**src/rtl/atmega_io_bus_master.sv**
```systemverilog
// Command-driven initiator for the mega IO register bus: write, read and poll-until-match.
// Latency: write responds 2 cycles after accept; read/poll responds RD_LATENCY+3 cycles after accept per read.
// Backpressure: cmd_ready is high only in IDLE; one command in flight, one rsp_valid pulse per command.
//
// Ports:
//   clk, rst                 clock and synchronous active-high reset
//   cmd_valid/cmd_ready      command handshake; cmd_op 00 write, 01 read, 10 poll, 11 read
//   cmd_addr/data/mask       register address, write data or poll compare value, poll mask
//   rsp_valid/data/timeout   one-cycle response pulse; data and timeout flag hold until next response
//   io_addr/wr/rd/dout/din   peripheral bus (addr, wr, rd, bus_in, bus_out)
module atmega_io_bus_master #(
    parameter int BUS_ADDR_DATA_LEN = 6,
    parameter int RD_LATENCY        = 1,
    parameter int POLL_INTERVAL     = 4,
    parameter int POLL_TIMEOUT      = 1024
) (
    input  logic                         clk,
    input  logic                         rst,
    input  logic                         cmd_valid,
    output logic                         cmd_ready,
    input  logic [1:0]                   cmd_op,
    input  logic [BUS_ADDR_DATA_LEN-1:0] cmd_addr,
    input  logic [7:0]                   cmd_data,
    input  logic [7:0]                   cmd_mask,
    output logic                         rsp_valid,
    output logic [7:0]                   rsp_data,
    output logic                         rsp_timeout,
    output logic [BUS_ADDR_DATA_LEN-1:0] io_addr,
    output logic                         io_wr,
    output logic                         io_rd,
    output logic [7:0]                   io_dout,
    input  logic [7:0]                   io_din
);

    localparam logic [1:0] OP_WRITE = 2'b00;
    localparam logic [1:0] OP_POLL  = 2'b10;

    // Terminal values for the shared wait counter; only used when the
    // corresponding length is non-zero, so the clamp to 0 is never observed.
    localparam logic [7:0]  RD_LAST     = 8'((RD_LATENCY > 0) ? RD_LATENCY - 1 : 0);
    localparam logic [7:0]  GAP_LAST    = 8'((POLL_INTERVAL > 0) ? POLL_INTERVAL - 1 : 0);
    localparam logic [15:0] TIMEOUT_CNT = 16'(POLL_TIMEOUT);

    typedef enum logic [2:0] {
        S_IDLE,
        S_WR,
        S_RD,
        S_RD_WAIT,
        S_CMP,
        S_GAP,
        S_RESP
    } state_t;

    state_t                         state_q, state_d;
    logic [BUS_ADDR_DATA_LEN-1:0]   addr_q, addr_d;
    logic [7:0]                     dout_q, dout_d;      // write data and poll compare value
    logic [7:0]                     mask_q, mask_d;
    logic [1:0]                     op_q, op_d;
    logic [7:0]                     din_q, din_d;        // captured read data
    logic [7:0]                     wait_cnt_q, wait_cnt_d;
    logic [15:0]                    poll_cnt_q, poll_cnt_d;
    logic [7:0]                     rsp_data_q, rsp_data_d;
    logic                           rsp_to_q, rsp_to_d;

    logic [15:0]                    poll_cnt_inc;
    logic                           poll_match;

    assign poll_cnt_inc = poll_cnt_q + 16'd1;
    assign poll_match   = ((din_q & mask_q) == (dout_q & mask_q));

    always_comb begin
        state_d    = state_q;
        addr_d     = addr_q;
        dout_d     = dout_q;
        mask_d     = mask_q;
        op_d       = op_q;
        din_d      = din_q;
        wait_cnt_d = wait_cnt_q;
        poll_cnt_d = poll_cnt_q;
        rsp_data_d = rsp_data_q;
        rsp_to_d   = rsp_to_q;

        case (state_q)
            S_IDLE: begin
                if (cmd_valid) begin
                    addr_d     = cmd_addr;
                    dout_d     = cmd_data;
                    mask_d     = cmd_mask;
                    op_d       = cmd_op;
                    poll_cnt_d = 16'd0;
                    wait_cnt_d = 8'd0;
                    state_d    = (cmd_op == OP_WRITE) ? S_WR : S_RD;
                end
            end

            S_WR: begin
                rsp_data_d = 8'h00;
                rsp_to_d   = 1'b0;
                state_d    = S_RESP;
            end

            S_RD: begin
                // Zero-latency peripherals present data in the strobe cycle itself.
                if (RD_LATENCY == 0) begin
                    din_d   = io_din;
                    state_d = S_CMP;
                end else begin
                    wait_cnt_d = 8'd0;
                    state_d    = S_RD_WAIT;
                end
            end

            S_RD_WAIT: begin
                if (wait_cnt_q == RD_LAST) begin
                    din_d   = io_din;
                    state_d = S_CMP;
                end else begin
                    wait_cnt_d = wait_cnt_q + 8'd1;
                end
            end

            S_CMP: begin
                // Plain reads pass through CMP too, so read and poll share one timing.
                if (op_q != OP_POLL || poll_match) begin
                    rsp_data_d = din_q;
                    rsp_to_d   = 1'b0;
                    state_d    = S_RESP;
                end else begin
                    poll_cnt_d = poll_cnt_inc;
                    if (poll_cnt_inc == TIMEOUT_CNT) begin
                        rsp_data_d = din_q;
                        rsp_to_d   = 1'b1;
                        state_d    = S_RESP;
                    end else if (POLL_INTERVAL == 0) begin
                        state_d = S_RD;
                    end else begin
                        wait_cnt_d = 8'd0;
                        state_d    = S_GAP;
                    end
                end
            end

            S_GAP: begin
                if (wait_cnt_q == GAP_LAST) begin
                    state_d = S_RD;
                end else begin
                    wait_cnt_d = wait_cnt_q + 8'd1;
                end
            end

            S_RESP: begin
                state_d = S_IDLE;
            end

            default: begin
                state_d = S_IDLE;
            end
        endcase
    end

    always_ff @(posedge clk) begin
        if (rst) begin
            state_q    <= S_IDLE;
            addr_q     <= '0;
            dout_q     <= 8'h00;
            mask_q     <= 8'h00;
            op_q       <= 2'b00;
            din_q      <= 8'h00;
            wait_cnt_q <= 8'd0;
            poll_cnt_q <= 16'd0;
            rsp_data_q <= 8'h00;
            rsp_to_q   <= 1'b0;
        end else begin
            state_q    <= state_d;
            addr_q     <= addr_d;
            dout_q     <= dout_d;
            mask_q     <= mask_d;
            op_q       <= op_d;
            din_q      <= din_d;
            wait_cnt_q <= wait_cnt_d;
            poll_cnt_q <= poll_cnt_d;
            rsp_data_q <= rsp_data_d;
            rsp_to_q   <= rsp_to_d;
        end
    end

    // Strobes decode straight from state, so each lasts exactly one state cycle
    // and a reset drops them in the cycle after it is sampled.
    assign cmd_ready   = (state_q == S_IDLE);
    assign io_wr       = (state_q == S_WR);
    assign io_rd       = (state_q == S_RD);
    assign rsp_valid   = (state_q == S_RESP);
    assign io_addr     = addr_q;
    assign io_dout     = dout_q;
    assign rsp_data    = rsp_data_q;
    assign rsp_timeout = rsp_to_q;

endmodule

```
**config.mk**
```make
export PLATFORM = asap7
export DESIGN_NAME = atmega_io_bus_master
export DESIGN_NICKNAME = d
export VERILOG_FILES = /design/src/rtl/atmega_io_bus_master.sv
export SDC_FILE = /design/constraint.sdc
export NUM_CORES = 1
export LEC_CHECK = 0
export ABC_CLOCK_PERIOD_IN_PS = 435
export BUFFER_PORTS_ARGS = -buffer_cell BUFx4_ASAP7_75t_R
export CORE_MARGIN = 1
export CORE_UTILIZATION = 52
export CORNER = BC
export CTS_CLUSTER_DIAMETER = 8
export DETAILED_ROUTE_END_ITERATION = 6
export PLACE_DENSITY_LB_ADDON = 0.12
export SKIP_CTS_REPAIR_TIMING = 1
export SLEW_MARGIN = 20
export SYNTH_ARGS = -nofsm -noshare
export SYNTH_HDL_FRONTEND = slang
export SYNTH_SLANG_ARGS = --single-unit
```
**constraint.sdc**
```tcl
# times in ps, capacitances in fF
create_clock -name clk -period 435 [get_ports clk]
set_clock_uncertainty 20 [all_clocks]
set_input_delay 87 -clock clk [delete_from_list [all_inputs] [get_ports clk]]
set_output_delay 87 -clock clk [all_outputs]
set_load 2 [all_outputs]
```
**asap7_excerpts/config.mk**
```make
# Some lines of asap7/config.mk
# A value set with ?= is a default, which the design's own settings replace.
export DONT_USE_CELLS          = *x1p*_ASAP7* *xp*_ASAP7*
export DONT_USE_CELLS          += SDF* ICG*
export MIN_ROUTING_LAYER       ?= M2
export MIN_CLK_ROUTING_LAYER   ?= M4
export MAX_ROUTING_LAYER       ?= M7
```
**asap7_excerpts/tech.lef**
```lef
# Some lines of asap7/lef/asap7_tech_1x_201209.lef
LAYER M2
  TYPE ROUTING ;
  DIRECTION HORIZONTAL ;
  WIDTH 0.018 ;
  PITCH 0.045 0.036 ;
END M2
LAYER M3
  TYPE ROUTING ;
  DIRECTION VERTICAL ;
  PITCH 0.036 ;
  WIDTH 0.018 ;
END M3
LAYER M4
  TYPE ROUTING ;
  DIRECTION HORIZONTAL ;
  PITCH 0.048 ;
  WIDTH 0.024 ;
END M4
LAYER M5
  TYPE ROUTING ;
  DIRECTION VERTICAL ;
  PITCH 0.048 ;
  WIDTH 0.024 ;
END M5
LAYER M6
  TYPE ROUTING ;
  DIRECTION HORIZONTAL ;
  PITCH 0.064 ;
  WIDTH 0.032 ;
END M6
LAYER M7
  TYPE ROUTING ;
  DIRECTION VERTICAL ;
  PITCH 0.064 ;
  WIDTH 0.032 ;
  TYPE ROUTING ;
  DIRECTION VERTICAL ;
END M7
# Some lines of asap7/lef/asap7sc7p5t_28_R_1x_220121a.lef
SITE asap7sc7p5t
  CLASS CORE ;
  SIZE 0.054 BY 0.270 ;
END asap7sc7p5t
```
**asap7_excerpts/setRC.tcl**
```tcl
# Some lines of asap7/setRC.tcl
# kohm/um and fF/um, for estimates until the routed wires are extracted.
set_layer_rc -layer M2 -resistance 4.62311E-02 -capacitance 1.84542E-01
set_layer_rc -layer M3 -resistance 3.63251E-02 -capacitance 1.53955E-01
set_layer_rc -layer M4 -resistance 2.03083E-02 -capacitance 1.89434E-01
set_layer_rc -layer M5 -resistance 1.93005E-02 -capacitance 1.71593E-01
set_layer_rc -layer M6 -resistance 1.18619E-02 -capacitance 1.76146E-01
set_layer_rc -layer M7 -resistance 1.25311E-02 -capacitance 1.47030E-01
set_wire_rc -signal -resistance 3.23151E-02 -capacitance 1.73323E-01
set_wire_rc -clock -resistance 5.13971E-02 -capacitance 1.44549E-01
```
**asap7_excerpts/cells.lib**
```liberty
/* An excerpt, not the whole library; the values are those that the flow read. It holds, for a
   selection of cell families, the type with the most total area after synthesis (run 1). Some cells
   of the worst setup path after synthesis (run 1) are included. Some of that path's arcs have their
   delay table, in full. All files have the units and conditions of the first. Other cells,
   attributes and tables are omitted. */
/* asap7/lib/NLDM/asap7sc7p5t_OA_RVT_FF_nldm_211120.lib.gz */
library (asap7sc7p5t_OA_RVT_FF_nldm_211120) {
  delay_model : table_lookup;
  capacitive_load_unit (1,ff);
  leakage_power_unit : "1pW";
  time_unit : "1ps";
  voltage_unit : "1V";
  nom_temperature : 0;
  nom_voltage : 0.77;
  operating_conditions (PVT_0P77V_0C) {
    process : 1;
    temperature : 0;
    voltage : 0.77;
  }
  lu_table_template (delay_template_7x7_x1) {
    variable_1 : input_net_transition;
    variable_2 : total_output_net_capacitance;
  }
  cell (OA211x2_ASAP7_75t_R) {
    area : 0.11664;
    leakage_power () {
      value : 109.87;
    }
    pin (Y) {
      direction : output;
      function : "(A1 * B * C) + (A2 * B * C)";
    }
    pin (A1) {
      direction : input;
      capacitance : 0.541166;
    }
    pin (A2) {
      direction : input;
      capacitance : 0.570419;
    }
    pin (B) {
      direction : input;
      capacitance : 0.437017;
    }
    pin (C) {
      direction : input;
      capacitance : 0.447261;
    }
  }
  cell (OA21x2_ASAP7_75t_R) {
    area : 0.10206;
    pin (Y) {
      direction : output;
      function : "(A1 * B) + (A2 * B)";
      timing () {
        related_pin : "A2";
        timing_sense : positive_unate;
        timing_type : combinational;
        cell_fall (delay_template_7x7_x1) {
          index_1 ("5, 10, 20, 40, 80, 160, 320");
          index_2 ("1.44, 2.88, 5.76, 11.52, 23.04, 46.08, 92.16");
          values ( \
            "16.8908, 19.3758, 23.4994, 30.7403, 44.3639, 71.1847, 124.669", \
            "18.2879, 20.7219, 24.8418, 32.0861, 45.7278, 72.5619, 126.048", \
            "21.2878, 23.7336, 27.8441, 35.063, 48.6815, 75.5031, 128.989", \
            "25.9783, 28.526, 32.736, 40.0696, 53.6931, 80.4713, 133.941", \
            "32.7493, 35.4234, 39.6951, 47.078, 60.8561, 87.7316, 141.215", \
            "42.1868, 45.1017, 49.6483, 57.189, 70.8879, 97.8209, 151.503", \
            "55.9443, 59.1944, 64.178, 72.1613, 86.1501, 112.922, 166.247" \
          );
        }
      }
    }
    pin (A1) {
      direction : input;
      capacitance : 0.618357;
    }
    pin (A2) {
      direction : input;
      capacitance : 0.64849;
    }
    pin (B) {
      direction : input;
      capacitance : 0.636321;
    }
  }
}
/* asap7/lib/NLDM/asap7sc7p5t_SIMPLE_RVT_FF_nldm_211120.lib.gz */
library (asap7sc7p5t_SIMPLE_RVT_FF_nldm_250407) {
  cell (NAND2x1_ASAP7_75t_R) {
    area : 0.08748;
    cell_leakage_power : 73.0228;
    leakage_power () {
      value : 73.0228;
    }
    pin (Y) {
      direction : output;
      function : "(!A) + (!B)";
    }
    pin (A) {
      direction : input;
      capacitance : 1.07898;
    }
    pin (B) {
      direction : input;
      capacitance : 1.08055;
    }
  }
}
/* asap7/lib/NLDM/asap7sc7p5t_SEQ_RVT_FF_nldm_220123.lib */
library (asap7sc7p5t_SEQ_RVT_FF_nldm_220123) {
  lu_table_template (delay_template_7x7) {
    variable_1 : input_net_transition;
    variable_2 : total_output_net_capacitance;
  }
  cell (DFFHQNx1_ASAP7_75t_R) {
    area : 0.2916;
    leakage_power () {
      value : 150.698;
    }
    pin (QN) {
      direction : output;
      function : "IQN";
      timing () {
        related_pin : "CLK";
        timing_sense : non_unate;
        timing_type : rising_edge;
        cell_fall (delay_template_7x7) {
          index_1 ("5, 10, 20, 40, 80, 160, 320");
          index_2 ("0.72, 1.44, 2.88, 5.76, 11.52, 23.04, 46.08");
          values ( \
            "32.221, 35.789, 41.5655, 50.4255, 65.2031, 92.4605, 145.878", \
            "33.746, 37.3171, 43.095, 51.954, 66.7169, 93.9906, 147.409", \
            "36.461, 40.0331, 45.8049, 54.6668, 69.46, 96.7046, 150.123", \
            "40.3932, 43.9543, 49.7248, 58.5865, 73.3693, 100.627, 154.045", \
            "45.564, 49.1282, 54.8955, 63.7651, 78.5317, 105.809, 159.231", \
            "52.3004, 55.8437, 61.6145, 70.4879, 85.2735, 112.537, 165.966", \
            "60.604, 64.1543, 69.9242, 78.7897, 93.5819, 120.861, 174.31" \
          );
        }
      }
    }
    pin (CLK) {
      direction : input;
      capacitance : 0.52201;
    }
    pin (D) {
      direction : input;
      capacitance : 0.62135;
    }
    ff (IQN,IQNN) {
      clocked_on : "CLK";
      next_state : "!D";
    }
  }
}
```
======== Cells and area after synthesis (run 1), for the excerpt's cell types ========
instances and area
  cell                           count  area of all instances (sq um)
  DFFHQNx1                       68     19.829
  OA211x2                        39     4.549
  NAND2x1                        35     3.062
  OA21x2                         12     1.225
  types not in the excerpt (25)  260    23.415
  all cells                      414    52.080

======== Cell delays on the worst setup path before layout (run 1) ========
No wires, ideal clock.
start of the path
  kind .................................... reg2reg
  clock arrival at the launching flip-flop .. 0.0 ps
arc by arc
  cell      timing arc  transitions  slew at the input (ps)  fanout  load (fF)  arc delay (ps)
  DFFHQNx1  CLK->QN     rise->fall   0.0                     4       2.90       40.1
  OR5x1     C->Y        fall->fall   24.8                    1       1.33       36.0
  BUFx6f    A->Y        fall->fall   14.8                    10      7.92       17.5
  OR3x1     A->Y        fall->fall   10.3                    2       1.70       22.6
  AND4x1    D->Y        fall->fall   13.4                    1       0.65       14.5
  OA21x2    A2->Y       fall->fall   6.5                     3       2.82       19.7
  OAI21x1   A2->Y       fall->rise   11.5                    9       6.26       23.4
  BUFx6f    A->Y        rise->rise   41.6                    10      8.74       22.3
  AND3x1    C->Y        rise->rise   13.1                    1       0.61       17.8
  OA21x2    A1->Y       rise->rise   8.7                     1       0.62       15.4
at the end point
  arrival ................................. 229.2 ps
  required time ........................... 399.9 ps
  slack ................................... 170.8 ps

==> results.json, run 1 <==
{
  "clkSinkCount": 68,
  "synth_ff_type": "DFFHQNx1",
  "route.detailed.drc": 0,
  "grt_pass1_wl_um": 1661,
  "leakagePower_nw": 39.28,
  "crit_path_max_incr_delay_ps": 79,
  "max_slew_margin_pct": 63.34,
  "viasPerCell": 6.998,
  "detailedPlace.worstSlack_ps": 121.9,
  "crit_top_cell": "INVx1",
  "critPathKind": "flip-flop to primary output",
  "placed_cells": 525,
  "netlist.area_leader.share_pct": 38.07,
  "synth_seq_cells": 68,
  "cts_max_path_buffers": 2,
  "synth_commonest_cells": "68 x DFFHQNx1, 50 x INVx1, 39 x OA211x2, 35 x NAND2x1, 31 x OR2x2",
  "syn_to_final_growth_pct": 14.92,
  "syn_nets": 449,
  "clock_latency_ps": 46,
  "grt_usage_pct": 8.653,
  "netlist_instances": 414,
  "grt_pass1_vias": 3580,
  "fin_nets": 499,
  "ys_top_cells_by_area": "DFFHQNx1 38%, OA211x2 8.7%, NAND2x1 5.9%",
  "synth_warnings": 1,
  "slew_viol_final": 0,
  "hold_class": "flip-flop to flip-flop",
  "ys_seq_area_share_pct": 38.07,
  "crit_slowest_cell": "DFFHQNx1",
  "crit_path_start_kind": "flip-flop",
  "overflow": 0,
  "path_buf_inv": 3,
  "cp_data_required_time_ps": 328,
  "clock-root-buffer": "BUFx2",
  "status": "completed",
  "die_h_um": 12.01,
  "powerDensity_mw_per_mm2": 14830,
  "synthesis.area_um2": 52.08,
  "fin_crit_ps": 366.7,
  "io_buffers": 61,
  "drive_gt1_share_pct": 40.90,
  "insertedDiodeCount": 0,
  "cts_tree": "built",
  "drtAntennaViolNets": 0,
  "post_synth.cell_area_avg_um2": 0.1258,
  "wl_m4_um": 97,
  "crit_cells": 4,
  "numCtsBuffers": 9,
  "htree_levels": 3,
  "yosysUniqueCellTypes": 29,
  "post_drt_wl_per_cell_um": 1.861,
  "path_max_fanout": 17,
  "critPathCaptureType": "primary output",
  "maxCapViolations": 0,
  "dieArea_um2": 144.2,
  "layout.cells.non_filler": 539,
  "die_w_um": 12.01,
  "routabilityCongestion": 0.5507,
  "r2r_cells": 7,
  "fp-row-count": 36,
  "grt_max_degree": 27,
  "clock.fmax_ghz": 2.727,
  "fin_setup_tns_ps": 0,
  "worstPathCellList": "INVx1 > OR3x2 > INVx1 > BUFx4",
  "post-route-util_pct": 61.97,
  "wl_um": 1003,
  "setup_violations": 0,
  "cp.arrival_ps": 260,
  "hold_depth": 2,
  "finalHoldViolCount": 0,
  "start_util_pct": 53.93,
  "fin_crit_sh_pct": 84.30,
  "worst_pin_slew_ps": 117.3,
  "ioPinCount": 62,
  "core_area_um2": 96.58,
  "hpwl_um": 702.7,
  "drt_iter0_drc": 115,
  "vdd_drop_max_mv": 4.167,
  "drt_pass1_iterations": 4,
  "crit_family": "buffers and inverters",
  "async_reset_ff_share_pct": 0,
  "finalWorstSetupSlack_ps": 68.31,
  "grt_setup_unrepaired": "false",
  "synth_top_cell_by_area": "DFFHQNx1",
  "num_vias": 3772,
  "wl_m2_um": 409,
  "route.m3.wl_um": 456,
  "synth_most_common_cell": "DFFHQNx1",
  "clkTransAtPathRegs_ps": 25
}
## through the flow
| step | total power, mW | area [um^2] | hold WS (ps) |
|---|---|---|---|
| CTS | 0.8905 | 59.85 | 26.20 |
| floorplan | 0.6917 | 52.08 | 23.70 |
| finish | 0.8876 | 59.85 | 26.41 |
| global placement | 0.7561 | 58.58 | 25.02 |
| detailed placement | 0.7576 | 58.58 | 25.15 |
| global route | 0.9181 | 59.85 | 28.18 |
## layout make-up
class	instances	area [um^2]
Fill cell	560	36.73
Multi-Input combinational cell	272	28.07
Sequential cell	68	19.83
Timing Repair Buffer	63	6.401
Inverter	50	2.187
Tap cell	72	2.100
Clock buffer	13	1.196
Clock inverter	1	0.07290
## final timing paths
| kind | start | endpoint | slack, ps |
|---|---|---|---|
| setup reg to reg | state_q[2] | io_dout[1] | 120 |
| hold reg to reg | rsp_data[1] | rsp_data[1] | 26 |
| setup / recovery | state_q[2] | io_wr | 68 |
| hold / removal | rsp_data[1] | rsp_data[1] | 26 |
## power by group
group	internal (mW)	switching [mW]	total, mW
clock	0.0580	0.0813	0.139
combinational	0.200	0.195	0.396
sequential	0.309	0.0434	0.353
## logic make-up (layout without fill, tap and decap cells)
family | Yosys count | in the layout | synth area share [%]
flops | 68 | 68 | 38.07
buf+inv | 74 | 127 | 8.035
simple gates | 153 | 153 | 27.18
xor+xnor | 10 | 10 | 3.080
compound gates | 109 | 109 | 23.63
## routing by layer
layer  part of all wire, %  up-vias  global-route usage (%)
M7                       0        -                       0
M6                       0        0                       0
M5                     4.0        0                   3.535
M4                     9.7       40                   3.394
M3                      45      208                   15.57
M2                      41     1992                   20.19
M1                       -     1532                       -
## worst reg2reg max path: cells and delay by family, from the launching register on
kind                   cells  stage delay, ps
flip-flops                 1              76
buffers and inverters      3              99
AO/OA/AOI/OAI              1              19
AND/OR/NAND/NOR            3              95
## layout by cell type, fill, tap and decap left out, types with 4 or more instances in the layout
cell	n
AND3x1	17
AO21x1	15
AND4x1	8
OA22x2	4
INVx1	50
OAI21x1	11
AND2x2	7
OR3x1	23
OR2x2	31
BUFx4	61
OR4x1	11
OA211x2	39
XNOR2x2	10
OA21x2	12
OR4x2	8
NOR2x1	6
BUFx2	10
DFFHQNx1	68
NAND2x1	35
AOI21x1	26
## registers in the layout, summed over array words and instances, names as in the netlist
register	cells
rsp_timeout	1
io_addr	6
poll_cnt_q	16
state_q	3
din_q	8
wait_cnt_q	8
rsp_data	8
op_q	2
io_dout	8
mask_q	8
No activity file was read; power rests on OpenSTA's default activity.
==> run 2, diff against run 1 <==
ABC_CLOCK_PERIOD_IN_PS = 380   (was 435)
clock period = 380 ps   (was 435 ps; I/O delays follow)
==> results.json, run 2 (synthesis gave the netlist of run 1 again) <==
{
  "fillCellCount": 506,
  "largest_register_ffs": 16,
  "viasPerCell": 6.954,
  "syn_to_final_growth_pct": 15.93,
  "grt_pass1_wl_um": 1630,
  "fin_crit_ps": 331.8,
  "routabilityCongestion": 0.5527,
  "pwr-share-comb_pct": 43.8,
  "r2r_cells": 7,
  "grtUsagem2_pct": 18.92,
  "grt_max_degree": 35,
  "htree_levels": 3,
  "clock_latency_ps": 47,
  "clkTransAtPathRegs_ps": 27,
  "clock-root-buffer": "BUFx2",
  "overflow": 0,
  "drt_iter0_drc": 124,
  "insertedDiodeCount": 0,
  "m4_usage_pct": 3.421,
  "power_frac_clock_pct": 18.8,
  "clkSinkCount": 68,
  "num_vias": 3762,
  "leakagePower_nw": 39.86,
  "power_mw": 1.057,
  "cp.arrival_ps": 236,
  "drt_pass1_iterations": 4,
  "hold_class": "flip-flop to flip-flop",
  "die_h_um": 12.01,
  "crit_path_start_kind": "flip-flop",
  "hp-start": "rsp_data[1]",
  "numCtsBuffers": 9,
  "worst_pin_slew_ps": 112.6,
  "hold_depth": 2,
  "rrSetupSlack_ps": 69,
  "drive_gt1_share_pct": 41.15,
  "cts_tree": "built",
  "fin_setup_tns_ps": 0,
  "gr-usage-m3_pct": 16.05,
  "switchingPower_uw": 372.5,
  "route.m3.wl_um": 465,
  "grt_pass1_vias": 3546,
  "critPathKind": "flip-flop to primary output",
  "clock.fmax_ghz": 3.014,
  "rr_startpoint": "poll_cnt_q[2]",
  "die_w_um": 12.01,
  "share_seq_of_total_power_pct": 37.5,
  "dieArea_um2": 144.2,
  "whs_endpoint": "rsp_data[1]",
  "maxCapViolations": 0,
  "grt_usage_pct": 8.471,
  "start_util_pct": 53.93,
  "wl_m2_um": 396,
  "cts_max_path_buffers": 2,
  "drtAntennaViolNets": 0,
  "post_drt_wl_per_cell_um": 1.828,
  "internal-power_uw": 684.1,
  "layout_commonest_cell": "DFFHQNx1",
  "fin_crit_sh_pct": 87.31,
  "max_slew_margin_pct": 64.80,
  "fp-row-count": 36,
  "fin_nets": 500,
  "core_area_um2": 96.58,
  "slew_viol_final": 0,
  "hpwl_um": 708.8,
  "layout.cells.non_filler": 541,
  "io_buffers": 61,
  "grt_busiest_layer": "M2",
  "setup_violations": 0,
  "wl_m4_um": 89,
  "vdd_drop_max_mv": 6.461,
  "mostFrequentLayoutCells": "68 x DFFHQNx1, 61 x BUFx4, 50 x INVx1, 39 x OA211x2, 35 x NAND2x1",
  "path_max_fanout": 17,
  "critPathCaptureType": "primary output",
  "ioPinCount": 62,
  "timing.rr.end": "rsp_data[2]",
  "finalHoldViolCount": 0,
  "cp_data_required_time_ps": 284,
  "wl_um": 989,
  "grt_setup_unrepaired": "false",
  "status": "completed",
  "top_register": "poll_cnt_q",
  "route.detailed.drc": 0,
  "switching_share_pct": 35.25,
  "powerDensity_mw_per_mm2": 17500,
  "placed_cells": 526
}
==> run 2: cell count changes in the layout (fill, tap and decap cells not counted), sizes merged <==
cell	delta
BUF	+1
INV	+1
==> run 2: per-stage QoR <==
stage | hold WS [ps] | utilization (%) | setup WS (ps) | instance area [um^2]
floorplan | 23.70 | - | 115.8 | 52.08
global placement | 25.07 | 60.75 | 79.14 | 58.67
detailed placement | 25.24 | 60.75 | 76.71 | 58.67
CTS | 26.53 | 62.52 | 50.15 | 60.38
global route | 28.60 | 62.52 | 39.95 | 60.38
finish | 26.40 | 62.52 | 48.23 | 60.38
==> run 2: worst max-delay path: stages (launching register included) <==
cell and delay (ps):
DFFHQNx1 39, BUFx3 25, INVx1 26, OR3x2 36, INVx1 30, BUFx4 30
==> run 2: power by group through the flow <==
| stage | registers (mW) | logic (mW) | clock network (mW) |
|---|---|---|---|
| global route | 0.399 | 0.482 | 0.208 |
| detailed placement | 0.408 | 0.461 | 0 |
| global placement | 0.408 | 0.460 | 0 |
| CTS | 0.396 | 0.463 | 0.201 |
| finish | 0.396 | 0.462 | 0.198 |
| floorplan | 0.393 | 0.399 | 0 |
==> run 2: worst max-delay path by stage <==
stage                   from     endpoint  slack (ps)  cells after the start
5_1_grt           state_q[2]        io_wr          40                      5
3_5_place_dp   poll_cnt_q[2]  rsp_data[3]          77                      7
6_report          state_q[2]        io_wr          48                      5
4_1_cts           state_q[2]        io_wr          50                      5
2_1_floorplan  poll_cnt_q[2]  rsp_timeout         116                      9
3_3_place_gp   poll_cnt_q[2]  rsp_data[5]          79                      7
==> run 2: final cells by class <==
type | count | area, um^2 | area share [%]
inverters | 50 | 2.187 | 3.622
clock inverters | 2 | 0.1458 | 0.2415
well taps | 72 | 2.100 | 3.477
repair buffers | 64 | 6.488 | 10.75
clock buffers | 13 | 1.560 | 2.584
flip-flops and latches | 68 | 19.83 | 32.84
multi-input cells | 272 | 28.07 | 46.49
==> run 2: per-layer routing <==
layer | share of wire (%) | vias up
M7 | 0 | -
M3 | 47 | 200
M4 | 9.0 | 43
M6 | 0 | 0
M2 | 40 | 1984
M5 | 3.7 | 0
M1 | - | 1535
==> run 3, diff against run 2 <==
GPL_ROUTABILITY_DRIVEN = 0   (was not set)
RECOVER_POWER = 100   (was not set)
==> results.json, run 3 (synthesis gave the netlist of run 1 again) <==
{
  "fin_nets": 500,
  "critPathKind": "flip-flop to primary output",
  "overflow": 0,
  "core_area_um2": 96.58,
  "path_buf_inv": 4,
  "grt_setup_unrepaired": "false",
  "clock-root-buffer": "BUFx2",
  "cts_tree": "built",
  "io_buffers": 61,
  "top_register": "poll_cnt_q",
  "power_frac_clock_pct": 18.8,
  "drt_pass1_iterations": 4,
  "hpwl_um": 708.8,
  "top_layer": "M5",
  "fillCellCount": 506,
  "wl_um": 989,
  "num_vias": 3780,
  "fp-row-count": 36,
  "clock_latency_ps": 47,
  "htree_levels": 3,
  "syn_to_final_growth_pct": 15.82,
  "share_seq_of_total_power_pct": 37.5,
  "final-seq-area_um2": 19.83,
  "status": "completed",
  "worst_pin_slew_ps": 112.2,
  "finalWorstSetupSlack_ps": 32.76,
  "pwr-share-comb_pct": 43.7,
  "cp_data_required_time_ps": 284,
  "hold_slack_ps": 26.40,
  "die_w_um": 12.01,
  "crit_path_max_incr_delay_ps": 38,
  "max_slew_margin_pct": 64.92,
  "grt_usage_pct": 8.471,
  "clock.fmax_ghz": 2.880,
  "clkTransAtPathRegs_ps": 27,
  "clkSinkCount": 68,
  "path_max_fanout": 17,
  "cp.arrival_ps": 251,
  "viasPerCell": 6.987,
  "slew_viol_final": 0,
  "drt_iter0_drc": 129,
  "wl_m4_um": 92,
  "crit_path_start_kind": "flip-flop",
  "internal-power_uw": 683.7,
  "grt_pass1_vias": 3546,
  "power_mw": 1.056,
  "fin_crit_ps": 347.2,
  "fin_setup_tns_ps": 0,
  "cts_max_path_buffers": 2,
  "vdd_drop_max_mv": 6.428,
  "route.m3.wl_um": 467,
  "dieArea_um2": 144.2,
  "worstPathCellList": "BUFx2 > INVx1 > OR3x1 > INVx1 > BUFx4",
  "drive_gt1_share_pct": 40.94,
  "post-route-util_pct": 62.45,
  "drtAntennaViolNets": 0,
  "grt_max_degree": 35,
  "route.detailed.drc": 0,
  "switchingPower_uw": 372.2,
  "critPathCaptureType": "primary output",
  "grt_pass1_wl_um": 1630,
  "placed_cells": 526,
  "maxCapViolations": 0,
  "largest_register_ffs": 16,
  "post_drt_wl_per_cell_um": 1.828,
  "die_h_um": 12.01,
  "layout.cells.non_filler": 541,
  "detailedPlace.worstSlack_ps": 76.71,
  "leakagePower_nw": 39.73,
  "hold_class": "flip-flop to flip-flop",
  "crit_top_cell": "INVx1",
  "crit_slowest_cell": "DFFHQNx1",
  "wl_m2_um": 392,
  "mostFrequentLayoutCells": "68 x DFFHQNx1, 61 x BUFx4, 50 x INVx1, 39 x OA211x2, 35 x NAND2x1",
  "dpl-instance-area_um2": 58.67,
  "layout_commonest_cell": "DFFHQNx1",
  "fin_crit_sh_pct": 91.38,
  "finalHoldViolCount": 0,
  "numCtsBuffers": 9,
  "insertedDiodeCount": 0,
  "start_util_pct": 53.93,
  "multiInputGateArea_um2": 28.05,
  "ioPinCount": 62,
  "powerDensity_mw_per_mm2": 17510,
  "setup_violations": 0,
  "switching_share_pct": 35.24,
  "final_area_um2": 60.32,
  "crit_family": "buffers and inverters"
}
## run 3: cell types whose count changed in the layout (fill, tap and decap cells not counted)
cell and delta:
BUFx2 +3, OR3x1 +1, BUFx3 -3, OR3x2 -1
## run 3: final cells by class
cell class                      instances  share of cell area (%)
Multi-Input combinational cell        272                   46.51
Clock inverter                          2                  0.2417
Sequential cell                        68                   32.87
Clock buffer                           13                   2.586
Timing Repair Buffer                   64                   10.68
Inverter                               50                   3.626
Tap cell                               72                   3.481
## run 3: final timing paths
check / start / end / slack [ps] / cells after the start
setup reg to reg: poll_cnt_q[2] / rsp_data[2] / 69 / 7
setup / recovery: state_q[2] / io_wr / 33 / 5
hold / removal: rsp_data[1] / rsp_data[1] / 26 / 2
hold reg to reg: rsp_data[1] / rsp_data[1] / 26 / 2
## run 3: routing by layer
metal | GRT usage, % | vias up
M1 | - | 1535
M7 | 0 | -
M4 | 3.421 | 45
M6 | 0 | 0
M2 | 18.92 | 1993
M3 | 16.05 | 207
M5 | 3.227 | 0
## run 3: power groups by stage
stage          Combinational, mW  Sequential, mW  Clock, mW
6_report                   0.462           0.396      0.198
5_1_grt                    0.482           0.399      0.208
4_1_cts                    0.463           0.396      0.201
3_5_place_dp               0.461           0.408          0
3_3_place_gp               0.460           0.408          0
2_1_floorplan              0.399           0.393          0
## run 3: tightest hold or removal path, cell delays in order, from the launching register on
cell      delay (ps)
DFFHQNx1          40
OR3x1             13
AOI21x1            7
